## src/rtl/maze_pkg.sv

```systemverilog
// Shared constants and types for the maze run sequencer: direction encodings,
// grid bounds, completion status codes and sequencer states.
package maze_pkg;

    localparam int          GRID_SIZE = 10;
    localparam logic [3:0]  GRID_MAX  = 4'(GRID_SIZE - 1);

    localparam logic [3:0]  DIR_UP    = 4'b0001;
    localparam logic [3:0]  DIR_DOWN  = 4'b0010;
    localparam logic [3:0]  DIR_LEFT  = 4'b0100;
    localparam logic [3:0]  DIR_RIGHT = 4'b1000;

    typedef enum logic [1:0] {
        ST_OK       = 2'd0,
        ST_NO_PATH  = 2'd1,
        ST_TIMEOUT  = 2'd2,
        ST_BAD_PATH = 2'd3
    } status_t;

    typedef enum logic [2:0] {
        S_IDLE,
        S_LAUNCH,
        S_WAIT,
        S_PLAY,
        S_FIN
    } state_t;

endpackage

```

## src/rtl/maze_step_calc.sv

```systemverilog
// Combinational next-position and legality check for a single move on the grid.
module maze_step_calc
    import maze_pkg::*;
(
    input  logic [3:0] row,
    input  logic [3:0] col,
    input  logic [3:0] dir,
    output logic [3:0] next_row,
    output logic [3:0] next_col,
    output logic       legal
);

    always_comb begin
        next_row = row;
        next_col = col;
        legal    = 1'b0;
        // Anything other than one of the four one-hot codes is illegal.
        case (dir)
            DIR_UP: begin
                legal    = (row != 4'd0);
                next_row = row - 4'd1;
            end
            DIR_DOWN: begin
                legal    = (row < GRID_MAX);
                next_row = row + 4'd1;
            end
            DIR_LEFT: begin
                legal    = (col != 4'd0);
                next_col = col - 4'd1;
            end
            DIR_RIGHT: begin
                legal    = (col < GRID_MAX);
                next_col = col + 4'd1;
            end
            default: legal = 1'b0;
        endcase
    end

endmodule

```

## src/rtl/maze_run_seq.sv

```systemverilog
// Sequencer that launches a path-finding engine, waits for its verdict, then
// replays the found path one handshaked move at a time.
module maze_run_seq
    import maze_pkg::*;
#(
    parameter int TIMEOUT_CYCLES = 600000,
    parameter int START_ROW      = 9,
    parameter int START_COL      = 0,
    parameter int GOAL_ROW       = 0,
    parameter int GOAL_COL       = 9
) (
    input  logic       clk,
    input  logic       rst,
    input  logic       req,
    output logic       busy,
    output logic       eng_start,
    input  logic       eng_path_ready,
    input  logic       eng_no_path,
    input  logic [6:0] eng_path_length,
    output logic [6:0] path_idx,
    input  logic [3:0] path_dir,
    output logic       move_valid,
    output logic [3:0] move_dir,
    input  logic       move_ready,
    output logic [3:0] pos_row,
    output logic [3:0] pos_col,
    output logic       done,
    output logic [1:0] status
);

    localparam int         CW     = $clog2(TIMEOUT_CYCLES + 1);
    localparam logic [CW-1:0] CNT_LAST = CW'(TIMEOUT_CYCLES - 1);
    localparam logic [3:0] S_ROW  = 4'(START_ROW);
    localparam logic [3:0] S_COL  = 4'(START_COL);
    localparam logic [3:0] G_ROW  = 4'(GOAL_ROW);
    localparam logic [3:0] G_COL  = 4'(GOAL_COL);

    state_t        state, state_nxt;
    status_t       status_q, status_nxt;
    logic [3:0]    row_nxt, col_nxt;
    logic [6:0]    idx_nxt;
    logic [CW-1:0] cnt, cnt_nxt;
    logic [3:0]    step_row, step_col;
    logic          step_legal;

    maze_step_calc u_step (
        .row      (pos_row),
        .col      (pos_col),
        .dir      (path_dir),
        .next_row (step_row),
        .next_col (step_col),
        .legal    (step_legal)
    );

    assign busy      = (state != S_IDLE);
    assign eng_start = (state == S_LAUNCH);
    assign done      = (state == S_FIN);
    assign move_dir  = path_dir;
    assign status    = status_q;

    always_comb begin
        state_nxt  = state;
        status_nxt = status_q;
        row_nxt    = pos_row;
        col_nxt    = pos_col;
        idx_nxt    = path_idx;
        cnt_nxt    = cnt;
        move_valid = 1'b0;
        case (state)
            S_IDLE: begin
                // Run context is cleared on acceptance so LAUNCH already shows it.
                if (req) begin
                    state_nxt  = S_LAUNCH;
                    status_nxt = ST_OK;
                    row_nxt    = S_ROW;
                    col_nxt    = S_COL;
                    idx_nxt    = '0;
                    cnt_nxt    = '0;
                end
            end
            S_LAUNCH: state_nxt = S_WAIT;
            S_WAIT: begin
                if (cnt != CNT_LAST) cnt_nxt = cnt + 1'b1;
                if (eng_no_path) begin
                    state_nxt  = S_FIN;
                    status_nxt = ST_NO_PATH;
                end else if (eng_path_ready) begin
                    state_nxt = S_PLAY;
                end else if (cnt == CNT_LAST) begin
                    state_nxt  = S_FIN;
                    status_nxt = ST_TIMEOUT;
                end
            end
            S_PLAY: begin
                if (path_idx == eng_path_length) begin
                    state_nxt  = S_FIN;
                    status_nxt = (pos_row == G_ROW && pos_col == G_COL) ? ST_OK : ST_BAD_PATH;
                end else if (!step_legal) begin
                    state_nxt  = S_FIN;
                    status_nxt = ST_BAD_PATH;
                end else begin
                    move_valid = 1'b1;
                    if (move_ready) begin
                        row_nxt = step_row;
                        col_nxt = step_col;
                        idx_nxt = path_idx + 7'd1;
                    end
                end
            end
            S_FIN:   state_nxt = S_IDLE;
            default: state_nxt = S_IDLE;
        endcase
    end

    always_ff @(posedge clk) begin
        if (rst) begin
            state    <= S_IDLE;
            status_q <= ST_OK;
            pos_row  <= S_ROW;
            pos_col  <= S_COL;
            path_idx <= '0;
            cnt      <= '0;
        end else begin
            state    <= state_nxt;
            status_q <= status_nxt;
            pos_row  <= row_nxt;
            pos_col  <= col_nxt;
            path_idx <= idx_nxt;
            cnt      <= cnt_nxt;
        end
    end

endmodule
```

## config.mk

```make
export PLATFORM = asap7
export DESIGN_NAME = maze_run_seq
export DESIGN_NICKNAME = d
export VERILOG_FILES = /design/src/rtl/maze_pkg.sv /design/src/rtl/maze_step_calc.sv /design/src/rtl/maze_run_seq.sv
export SDC_FILE = /design/constraint.sdc
export NUM_CORES = 1
export LEC_CHECK = 0
export ABC_CLOCK_PERIOD_IN_PS = 438
export BUFFER_PORTS_ARGS = -buffer_cell BUFx2_ASAP7_75t_R
export CAP_MARGIN = 20
export CORE_MARGIN = 0.75
export CORE_UTILIZATION = 40
export CORNER = TC
export DETAILED_ROUTE_END_ITERATION = 10
export SLEW_MARGIN = 30
export SYNTH_ARGS = -nofsm -noshare
export SYNTH_HDL_FRONTEND = slang
export SYNTH_SLANG_ARGS = --single-unit
```

## constraint.sdc

```tcl
# times in ps, capacitances in fF
create_clock -name clk -period 438 [get_ports clk]
set_clock_uncertainty 5 [all_clocks]
set_input_delay 65.7 -clock clk [delete_from_list [all_inputs] [get_ports clk]]
set_output_delay 65.7 -clock clk [all_outputs]
set_load 1 [all_outputs]
```

After elaboration in Yosys (flattened, before gate mapping). Cells that the tools add are included.

Register bits: 40. Logic and storage cells: 91.

Order comparisons: 2. Reduce and logical (&&, ||, !) cells: 15. Add/sub/neg operators: 6. Equal/unequal tests: 23. Multiplexer cells: 39.

Operators with widths (number): 2-to-1 mux 20 bit (2); case mux 20 bit (2 select lines) (1); 2-to-1 mux 4 bit (8); case mux 4 bit (2 select lines) (4); 2-to-1 mux 7 bit (4); adder 20 x 1 -> 20 bit, second input constant (1); equality test 20 bit, second input constant (1); inequality test 20 bit, second input constant (1); 2-to-1 mux 3 bit (6); 2-to-1 mux 2 bit (7); case mux 7 bit (2 select lines) (1); case mux 3 bit (4 select lines) (1); AND reduction 6 bit (2); inequality test 2 bit, second input constant (5); AND reduction 5 bit (2); inequality test 3 bit, second input constant (3); adder 4 x 1 -> 4 bit, second input constant (2); equality test 4 bit, second input constant (2); less-than comparator 4 bit, second input constant (2); nonzero test 4 bit (2); subtractor 4 x 1 -> 4 bit, second input constant (2); adder 7 x 1 -> 7 bit, second input constant (1); equality test 7 bit (1); equality test 3 x 2 -> 1 bit, second input constant (2); 16 further kinds (22).

Longest topological paths before layout. Gate-level depths: netlist of run 1.

Depth in word-level cells: 6. Mapped depth: 9. Gate-level depth less buffers: 9.

Cells and area by module. Synthesis of run 1 repeated with hierarchy kept, for this count alone.

Cell total of the unflattened synthesis: 318. Area total of the unflattened synthesis: 37.718 µm².

Modules (own cells, without submodules): maze_run_seq (area an instance 32.820 µm², sequential area each 11.664 µm², cells each 270, instances 1); maze_step_calc (area an instance 4.899 µm², sequential area each 0.000 µm², cells each 48, instances 1).

Least setup slack after synthesis of run 1. Ideal clock, no wire load.

Path kind: register -> register. From: register cnt[0]. To: register cnt[14]. Path slack: 88.1 ps. Data arrival time: 324.5 ps. Required time: 412.7 ps. Buffers on the path: 1. Period minus slack after synthesis: 349.9 ps. Stages on the path, launching flop included: 8. Cell sequence: DFFHQNx1 OR4x1 OR3x1 OR5x1 BUFx3 OR5x1 OAI21x1 AND3x1.

Cells in the longest elaborated chain, start to end: 3. Elaborated cells on any way between the ends: 6. Classes of those cells: 1 x add/sub; 2 x eq/ne; 2 x mux; 1 x reduce/logical.

Ends and longest elaborated chain: from (decl) (RTL line maze_run_seq.sv:42) `logic [CW-1:0] cnt, cnt_nxt;`; from (signal assigned) (RTL line maze_run_seq.sv:129) `cnt <= cnt_nxt;`; adder 20 x 1 -> 20 bit / inequality test 20 bit (equally long branches) (RTL line maze_run_seq.sv:83) `if (cnt != CNT_LAST) cnt_nxt = cnt + 1'b1;`; 2-to-1 mux 20 bit / inequality test 2 bit (equally long branches); case mux 20 bit (2 select lines) / AND reduction 3 bit (equally long branches).

Parallel ways exist; a longest one is shown, timed or not. The select of a mux whose other input is x is not followed. A chain may end at the register's enable or synchronous reset.

Worst setup path in the final report of run 1.
From: register state[1]. To: output port move_valid.

Cells in the longest elaborated chain, start to end: 2.

Ends and longest elaborated chain: from (decl) (RTL line maze_run_seq.sv:38) `state_t state, state_nxt;`; from (signal assigned) (RTL line maze_run_seq.sv:124) `state <= state_nxt;`; equality test 3 x 2 -> 1 bit (RTL line maze_run_seq.sv:69) `case (state)`; 2-to-1 mux 1 bit (RTL line maze_run_seq.sv:69); to (decl) (RTL line maze_run_seq.sv:22) `output logic move_valid,`.

No other way between the ends.

==> flow_metrics.py, run 1 <==
metrics = {
    "sta": {
        "final.setup.tns_ps": 0,
        "fin_crit_sh_pct": 92.48,
        "relSlewSlack_pct": 58.44,
        "final.min_clock_period_ps": 405.1,
        "setup_violations": 0,
        "rsz0062_at_grt": "no",
        "final_hold_viol_count": 0,
        "drv_slew": 0,
        "tightest_slew_ps": 133.0,
        "fmax_ghz": 2.469,
    },
    "global_routing": {
        "grt_pass1_vias": 2449,
        "grt_remaining_overflow": 0,
        "grt_pass1_wl_um": 1098,
        "grt_max_degree": 21,
        "track_usage_pct": 6.877,
    },
    "cts": {
        "post-cts-setup-buffers": 0,
        "numCtsBuffers": 5,
        "cts_max_level": 2,
        "insertion_delay_ps": 54,
        "cts.sinks": 40,
        "clockRootBuffer": "BUFx2",
        "cts_buffer_depth": 2,
        "cts-resized-gates": 0,
        "path_clk_slew_ps": 36,
        "cts_tree": "done",
        "hold_buffers": 0,
    },
    "yosys": {
        "synth-seq-cells": 40,
        "seq_area_frac_synth_pct": 32.85,
        "synth.distinct_cells": 30,
        "yosysWarnings": 1,
        "synth_area_leaders": "DFFHQNx1 (33%), AND3x1 (7.1%), OR3x1 (5.9%)",
        "netlist_instances": 294,
        "syn-cell-area_um2": 35.50,
        "avgSynthCellArea_um2": 0.1208,
        "synth_fp_nets": 314,
        "synth_top_area_cell": "DFFHQNx1",
        "netlist.area_leader.share_pct": 32.85,
    },
    "placement": {
        "portBuffers": 41,
        "hpwl_um": 480.2,
        "globalplace.congestion": 0.5350,
    },
    "detailed_routing": {
        "drt_first_pass_iters": 3,
        "wl_per_cell_um": 1.637,
        "vias_per_cell": 6.551,
        "wl_um": 645,
        "drc": 0,
        "drtIter0Drc": 67,
        "antenna_left": 0,
        "routed-via-count": 2581,
    },
    "floorplan": {
        "die_w_um": 10.92,
        "ios": 42,
        "core_area_um2": 86.26,
        "start_util_pct": 41.16,
        "rows": 34,
        "die_area_um2": 119.3,
        "die_h_um": 10.92,
    },
    "worst_setup_path": {
        "cpMaxStageDelayCell": "DFFHQNx1",
        "criticalPathCategory": "flip-flop to output pin",
        "critPathTopFamily": "flip-flops",
        "critPathBufInv": 2,
        "cp.required_ps": 367,
        "crit_chain": "INVx1 > AND3x1 > OA211x2 > BUFx2",
        "worstPathMaxFanout": 16,
        "critPathCaptureType": "output pin",
        "cp_slowest_stage_delay_ps": 93,
        "worstSetupStartpointType": "flip-flop",
        "worstPathArrival_ps": 334,
    },
    "finish": {
        "nFillCells": 456,
        "multi_input_area_um2": 20.75,
        "drive_gt1_share_pct": 29.75,
        "nets": 345,
        "ff_latch_area_um2": 11.66,
        "area_growth_pct": 12.24,
        "antenna_cells": 0,
    },
    "outcome": {
        "outcome": "complete, no violations",
    },
    "pwr": {
        "vdd_drop_max_uv": 1344,
        "total_power_mw": 0.2314,
        "p_leak_nw": 34.86,
        "cellPowerDensity_nw_per_um2": 5808,
    },
    "hold_path": {
        "hold_path_class": "primary input to flip-flop",
    },
    "run": {
        "cap_violations": 0,
    },
}
==> metal layers <==
layer  track usage, %  routed length, µm
M2              15.58                268
M3              13.39                311
M4              2.461                 45
M5              2.145                 20
M6                  0                  0
M7                  0                  0
==> placed cells by master, fill, tap and decap left out, drive strengths merged, types with 2 or more instances in the layout <==
| cell type | n |
|---|---|
| AND2 | 14 |
| AND3 | 29 |
| AND4 | 6 |
| AND5 | 2 |
| AO21 | 8 |
| AO33 | 2 |
| AOI21 | 8 |
| AOI211 | 2 |
| AOI221 | 2 |
| BUF | 49 |
| DFFHQN | 40 |
| FA | 3 |
| INV | 42 |
| NAND2 | 18 |
| NOR2 | 12 |
| NOR3 | 2 |
| OA21 | 8 |
| OA211 | 3 |
| OAI21 | 10 |
| OAI22 | 2 |
| OR2 | 4 |
| OR3 | 24 |
| OR4 | 13 |
| OR5 | 4 |
| XNOR2 | 5 |
| XOR2 | 12 |
==> logic make-up after synthesis <==
family / count (synthesis) / synth area share, %
DFF: 40 / 32.85
adders and majority gates: 3 / 1.725
and+or+nand+nor: 128 / 33.22
AOI/OAI and AO/OA: 47 / 15.77
buffers and inverters: 59 / 8.706
xor gates and xnor gates: 17 / 7.721
==> state kept, by name, summed over array words and instances (netlist names) <==
| register | flops |
|---|---|
| cnt | 20 |
| path_idx | 7 |
| pos_col | 4 |
| pos_row | 4 |
| state | 3 |
| status | 2 |
==> synth_stat cells <==
master     n
NOR2x1    12
NAND2x1   18
XNOR2x1    1
AND4x1     6
AOI221x1   2
OR5x1      4
INVx1     42
OAI21x1   10
OA33x2     1
OA211x2    3
AOI211x1   2
AO33x2     2
AND3x1    29
FAx1       3
AOI22x1    1
DFFHQNx1  40
OAI22x1    2
BUFx2     16
AOI21x1    8
XNOR2x2    4
AND5x1     2
AND2x2    14
XOR2x2    12
OR4x1     13
BUFx3      1
AO21x1     8
OA21x2     8
NOR3x1     2
OR3x1     24
OR2x2      4
==> layout make-up <==
cell class | count | share of cell area [%]
timing repair buffer | 41 | 7.501
sequential | 40 | 29.27
inverter | 42 | 4.610
tap | 68 | 4.976
multi-input combinational | 195 | 52.07
clock buffer | 8 | 1.573
==> tightest hold or removal path: cells and delay by family <==
family / cells / cell delay (ps)
AOI/OAI and AO/OA: 1 / 14
buffers and inverters: 1 / 16
and+or+nand+nor: 1 / 18
==> report_power, final <==
| group | total, mW | switching [mW] | leakage, nW | internal (mW) |
|---|---|---|---|---|
| Clock | 0.0557 | 0.0355 | 0.614 | 0.0202 |
| Combinational | 0.0578 | 0.0330 | 25.5 | 0.0247 |
| Sequential | 0.118 | 0.00531 | 8.76 | 0.113 |
==> through the flow <==
step                utilization (%)  worst slack, ps  std cells  instance area (µm²)  hold WS, ps
finish                        46.20            32.92        394                39.85        37.84
global placement              45.47            77.60        386                39.22        51.75
floorplan                         -            88.12        294                35.50        49.08
CTS                           46.20            31.78        394                39.85        37.48
detailed placement            45.47            75.07        386                39.22        52.97
global route                  46.20            15.18        394                39.85        34.01
==> path summary, 6_finish.rpt <==
path,from,end,slack (ps),cells after the start
setup / recovery,state[1],move_valid,33,4
hold / removal,eng_no_path,status[1],38,3
setup reg to reg,cnt[0],cnt[14],72,6
hold reg to reg,cnt[17],cnt[17],52,1
Power figures use the tool's default switching activity.
==> run 2: changes to the inputs <==
ABC_CLOCK_PERIOD_IN_PS = 350   (was 438)
clock period = 350 ps   (was 438 ps; I/O delays follow)
==> flow_metrics.py, run 2 (synthesis gave the netlist of run 1 again) <==
metrics = {
    "finish": {
        "utilization_pct": 48.28,
        "largest-register": "cnt",
        "layout_commonest_cell": "BUFx2",
        "area_growth_pct": 17.29,
        "nets": 365,
        "largestRegisters": "cnt: 20 flops, path_idx: 7 flops",
        "stdcell_count": 414,
        "most-common-layout-cells": "BUFx2 (46), INVx1 (42), DFFHQNx1 (40), AND3x1 (29), OR3x1 (24)",
        "drive_gt1_share_pct": 33.82,
        "antenna_cells": 0,
        "largest_reg_flops": 20,
    },
    "worst_setup_path": {
        "worstPathMaxFanout": 6,
        "critPathCaptureType": "flip-flop",
        "worstSetupStartpointType": "flip-flop",
        "worstPathArrival_ps": 379,
        "r2r_slack_ps": 8,
        "cp.required_ps": 387,
        "criticalPathCategory": "flip-flop to flip-flop",
    },
    "detailed_routing": {
        "drtIter0Drc": 40,
        "wl_per_cell_um": 1.563,
        "vias_per_cell": 6.355,
        "antenna_left": 0,
        "drc": 0,
        "drt_first_pass_iters": 3,
        "wl_um": 647,
        "routed-via-count": 2631,
    },
    "floorplan": {
        "ios": 42,
        "die_h_um": 10.92,
        "start_util_pct": 41.16,
        "die_area_um2": 119.3,
        "die_w_um": 10.92,
        "core_area_um2": 86.26,
        "rows": 34,
    },
    "sta": {
        "final.setup.tns_ps": 0,
        "fin_crit_sh_pct": 97.78,
        "whs_ps": 23.74,
        "final.min_clock_period_ps": 342.2,
        "setup_violations": 0,
        "final_hold_viol_count": 0,
        "drv_slew": 0,
        "fmax_ghz": 2.922,
        "relSlewSlack_pct": 75.70,
        "tightest_slew_ps": 77.75,
        "rsz0062_at_grt": "no",
    },
    "cts": {
        "insertion_delay_ps": 55,
        "hold_buffers": 0,
        "numCtsBuffers": 5,
        "path_clk_slew_ps": 38,
        "cts_tree": "done",
        "cts_buffer_depth": 2,
        "cts_max_level": 2,
        "cts.sinks": 40,
        "clockRootBuffer": "BUFx2",
    },
    "global_routing": {
        "grt_max_degree": 21,
        "grt_pass1_vias": 2495,
        "grt_remaining_overflow": 0,
        "track_usage_pct": 6.746,
        "grt_pass1_wl_um": 1081,
    },
    "placement": {
        "hpwl_um": 500.4,
        "portBuffers": 41,
        "globalplace.congestion": 0.5408,
        "place_inst": 406,
    },
    "hold_path": {
        "hold_path_class": "primary input to flip-flop",
    },
    "run": {
        "cap_violations": 0,
    },
    "pwr": {
        "cellPowerDensity_nw_per_um2": 7158,
        "p_leak_nw": 38.64,
        "vdd_drop_max_uv": 1686,
    },
    "outcome": {
        "outcome": "complete, no violations",
    },
}
run 2: metrics by stage:
stage / cell area (µm²) / power (mW) / worst slack, ps
finish: 41.64 / 0.2981 / 7.759
detailed placement: 40.97 / 0.2318 / 7.902
floorplan: 35.50 / 0.2149 / 0.1247
global placement: 40.97 / 0.2312 / 10.49
CTS: 41.64 / 0.2999 / 4.656
global route: 41.64 / 0.3081 / 1.022
run 2: worst max-delay path: stages (launching register included):
cell and delay [ps]:
DFFHQNx1 65, OR4x1 45, OR3x1 40, OR5x1 62, BUFx3 31, OR4x1 44
NAND2x1 13, AND3x1 25
run 2: area by class of cell:
type	instances	area, µm²
clock inverter	1	0.07290
timing repair buffer	61	4.739
fill	471	44.61
tap	68	1.983
sequential	40	11.66
clock buffer	7	0.5978
multi-input combinational	195	20.75
inverter	42	1.837
run 2: report_power, final:
group          internal (mW)  switching (mW)  total, mW
logic                 0.0352          0.0440     0.0792
clock network         0.0261          0.0467     0.0729
registers              0.141         0.00511      0.146
run 2: timing repair:
action	CTS	global route
resized for setup	0	0
setup buffers	0	0
endpoints found under the setup margin	0	1
run 2: final timing paths:
check | startpoint | end | cells past startpoint
setup / recovery | cnt[2] | cnt[12] | 7
hold / removal | eng_no_path | status[1] | 3
setup reg to reg | cnt[2] | cnt[12] | 7
hold reg to reg | cnt[17] | cnt[17] | 1
run 2: metal layers:
layer,GRT usage [%],routed length [µm],vias up
M7,0,0,-
M5,2.076,21,0
M6,0,0,0
M3,13.21,303,103
M4,1.862,37,26
M1,-,-,1096
M2,15.71,285,1406
==> run 3: changes to the inputs <==
CORE_UTILIZATION = 30   (was 40)
TNS_END_PERCENT = 50   (was unset)
==> flow_metrics.py, run 3 (synthesis gave the netlist of run 1 again) <==
metrics = {
    "detailed_routing": {
        "maxUsedRoutingLayer": "M5",
        "wl_um": 677,
        "antenna_left": 0,
        "drc": 0,
        "vias_per_cell": 6.138,
        "m2Wirelength_um": 262,
        "wl_m4_um": 46,
        "wl_per_cell_um": 1.578,
        "wl_m3_um": 346,
        "drt_first_pass_iters": 3,
        "drtIter0Drc": 41,
        "routed-via-count": 2633,
    },
    "finish": {
        "largest_reg_flops": 20,
        "ff_latch_area_um2": 11.66,
        "largest-register": "cnt",
        "largestRegisters": "cnt: 20 flops, path_idx: 7 flops",
        "most-common-layout-cells": "INVx1 (42), BUFx2 (41), DFFHQNx1 (40), AND3x1 (29), OR3x1 (24)",
        "nets": 368,
        "multi_input_area_um2": 20.75,
        "nFillCells": 574,
        "layout_commonest_cell": "INVx1",
        "drive_gt1_share_pct": 34.38,
        "antenna_cells": 0,
        "area_growth_pct": 19.43,
    },
    "pwr": {
        "clkPwrFrac_pct": 27.0,
        "cellPowerDensity_nw_per_um2": 7299,
        "p_comb_share_pct": 25.8,
        "vdd_drop_max_uv": 2139,
        "p_sw_share_pct": 30.83,
        "p_leak_nw": 39.53,
        "power.internal_mw": 0.2140,
        "switchingPower_mw": 0.09539,
        "seq_power_share_pct": 47.2,
    },
    "cts": {
        "cts_max_level": 2,
        "path_clk_slew_ps": 24,
        "cts_buffer_depth": 2,
        "clockRootBuffer": "BUFx4",
        "insertion_delay_ps": 57,
        "numCtsBuffers": 5,
        "cts-resized-gates": 0,
        "cts.sinks": 40,
        "cts_tree": "done",
    },
    "floorplan": {
        "die_h_um": 12.38,
        "core_area_um2": 117.2,
        "start_util_pct": 30.29,
        "die_area_um2": 153.2,
        "die_w_um": 12.38,
        "rows": 40,
        "ios": 42,
    },
    "sta": {
        "final.setup.tns_ps": 0,
        "final_hold_viol_count": 0,
        "fmax_ghz": 2.942,
        "relSlewSlack_pct": 76.22,
        "drv_slew": 0,
        "rsz0062_at_grt": "no",
        "tightest_slew_ps": 76.11,
        "setup_violations": 0,
        "final.min_clock_period_ps": 339.9,
        "fin_crit_sh_pct": 97.12,
        "finalWorstSetupSlack_ps": 10.09,
    },
    "worst_setup_path": {
        "worstSetupStartpointType": "flip-flop",
        "cp.required_ps": 293,
        "criticalPathCategory": "flip-flop to output pin",
        "critPathCaptureType": "output pin",
        "worstPathArrival_ps": 282,
        "worstPathMaxFanout": 3,
    },
    "global_routing": {
        "grt_pass1_wl_um": 1146,
        "grt_pass1_vias": 2662,
        "grt_remaining_overflow": 0,
        "grt_max_degree": 21,
        "track_usage_pct": 5.688,
    },
    "outcome": {
        "outcome": "complete, no violations",
    },
    "hold_path": {
        "hold_path_class": "primary input to flip-flop",
    },
    "run": {
        "cap_violations": 0,
    },
    "placement": {
        "globalplace.congestion": 0.5708,
        "portBuffers": 41,
        "hpwl_um": 528.1,
        "dp_slack_ps": 16.13,
    },
}
## run 3: per-layer routing
metal  GRT usage [%]  vias up
M5             1.798        0
M2             11.87     1394
M1                 -     1102
M6                 0        0
M7                 0        -
M3             11.88      106
M4             2.107       31
## run 3: cell type report
cell class	count	area share (%)
timing repair buffer	64	11.80
tap	80	5.502
clock inverter	1	0.1719
multi-input combinational	195	48.93
clock buffer	7	1.754
inverter	42	4.333
sequential	40	27.51
## run 3: what timing repair did
item / CTS / global route
setup endpoints to repair: 1 / 1
setup buffers: 1 / 2
hold buffers: 0 / 0
## run 3: stage by stage
step                      util (%)  area, µm²  power, mW  hold slack (ps)  std cells
after floorplan                  -      35.50     0.2149            49.08        294
after global placement       35.25      41.32     0.2314            51.28        418
after detailed placement     35.25      41.32     0.2321            51.96        418
after CTS                    36.02      42.22     0.3115            22.71        427
after global routing         36.17      42.40     0.3198            23.44        429
final                        36.17      42.40     0.3094            23.91        429
## run 3: final timing paths
check | slack, ps | cells after the start | end | from
worst min-delay path | 24 | 3 | status[1] | eng_no_path
worst max register to register | 17 | 7 | cnt[12] | cnt[2]
worst min register to register | 52 | 1 | cnt[17] | cnt[17]
worst max-delay path | 10 | 5 | move_valid | path_idx[4]
## run 3: power groups by stage
stage,Combinational [mW],Clock (mW),Sequential [mW]
2_1_floorplan,0.0647,0,0.150
3_3_place_gp,0.0796,0,0.152
3_5_place_dp,0.0803,0,0.152
4_1_cts,0.0804,0.0851,0.146
5_1_grt,0.0845,0.0890,0.146
6_report,0.0799,0.0836,0.146
## run 3: worst max-delay path: stages, from the launching register on
cell	delay [ps]
DFFHQNx1	62
XOR2x2	38
AND4x1	45
NAND2x1	12
OA211x2	42
BUFx2	24
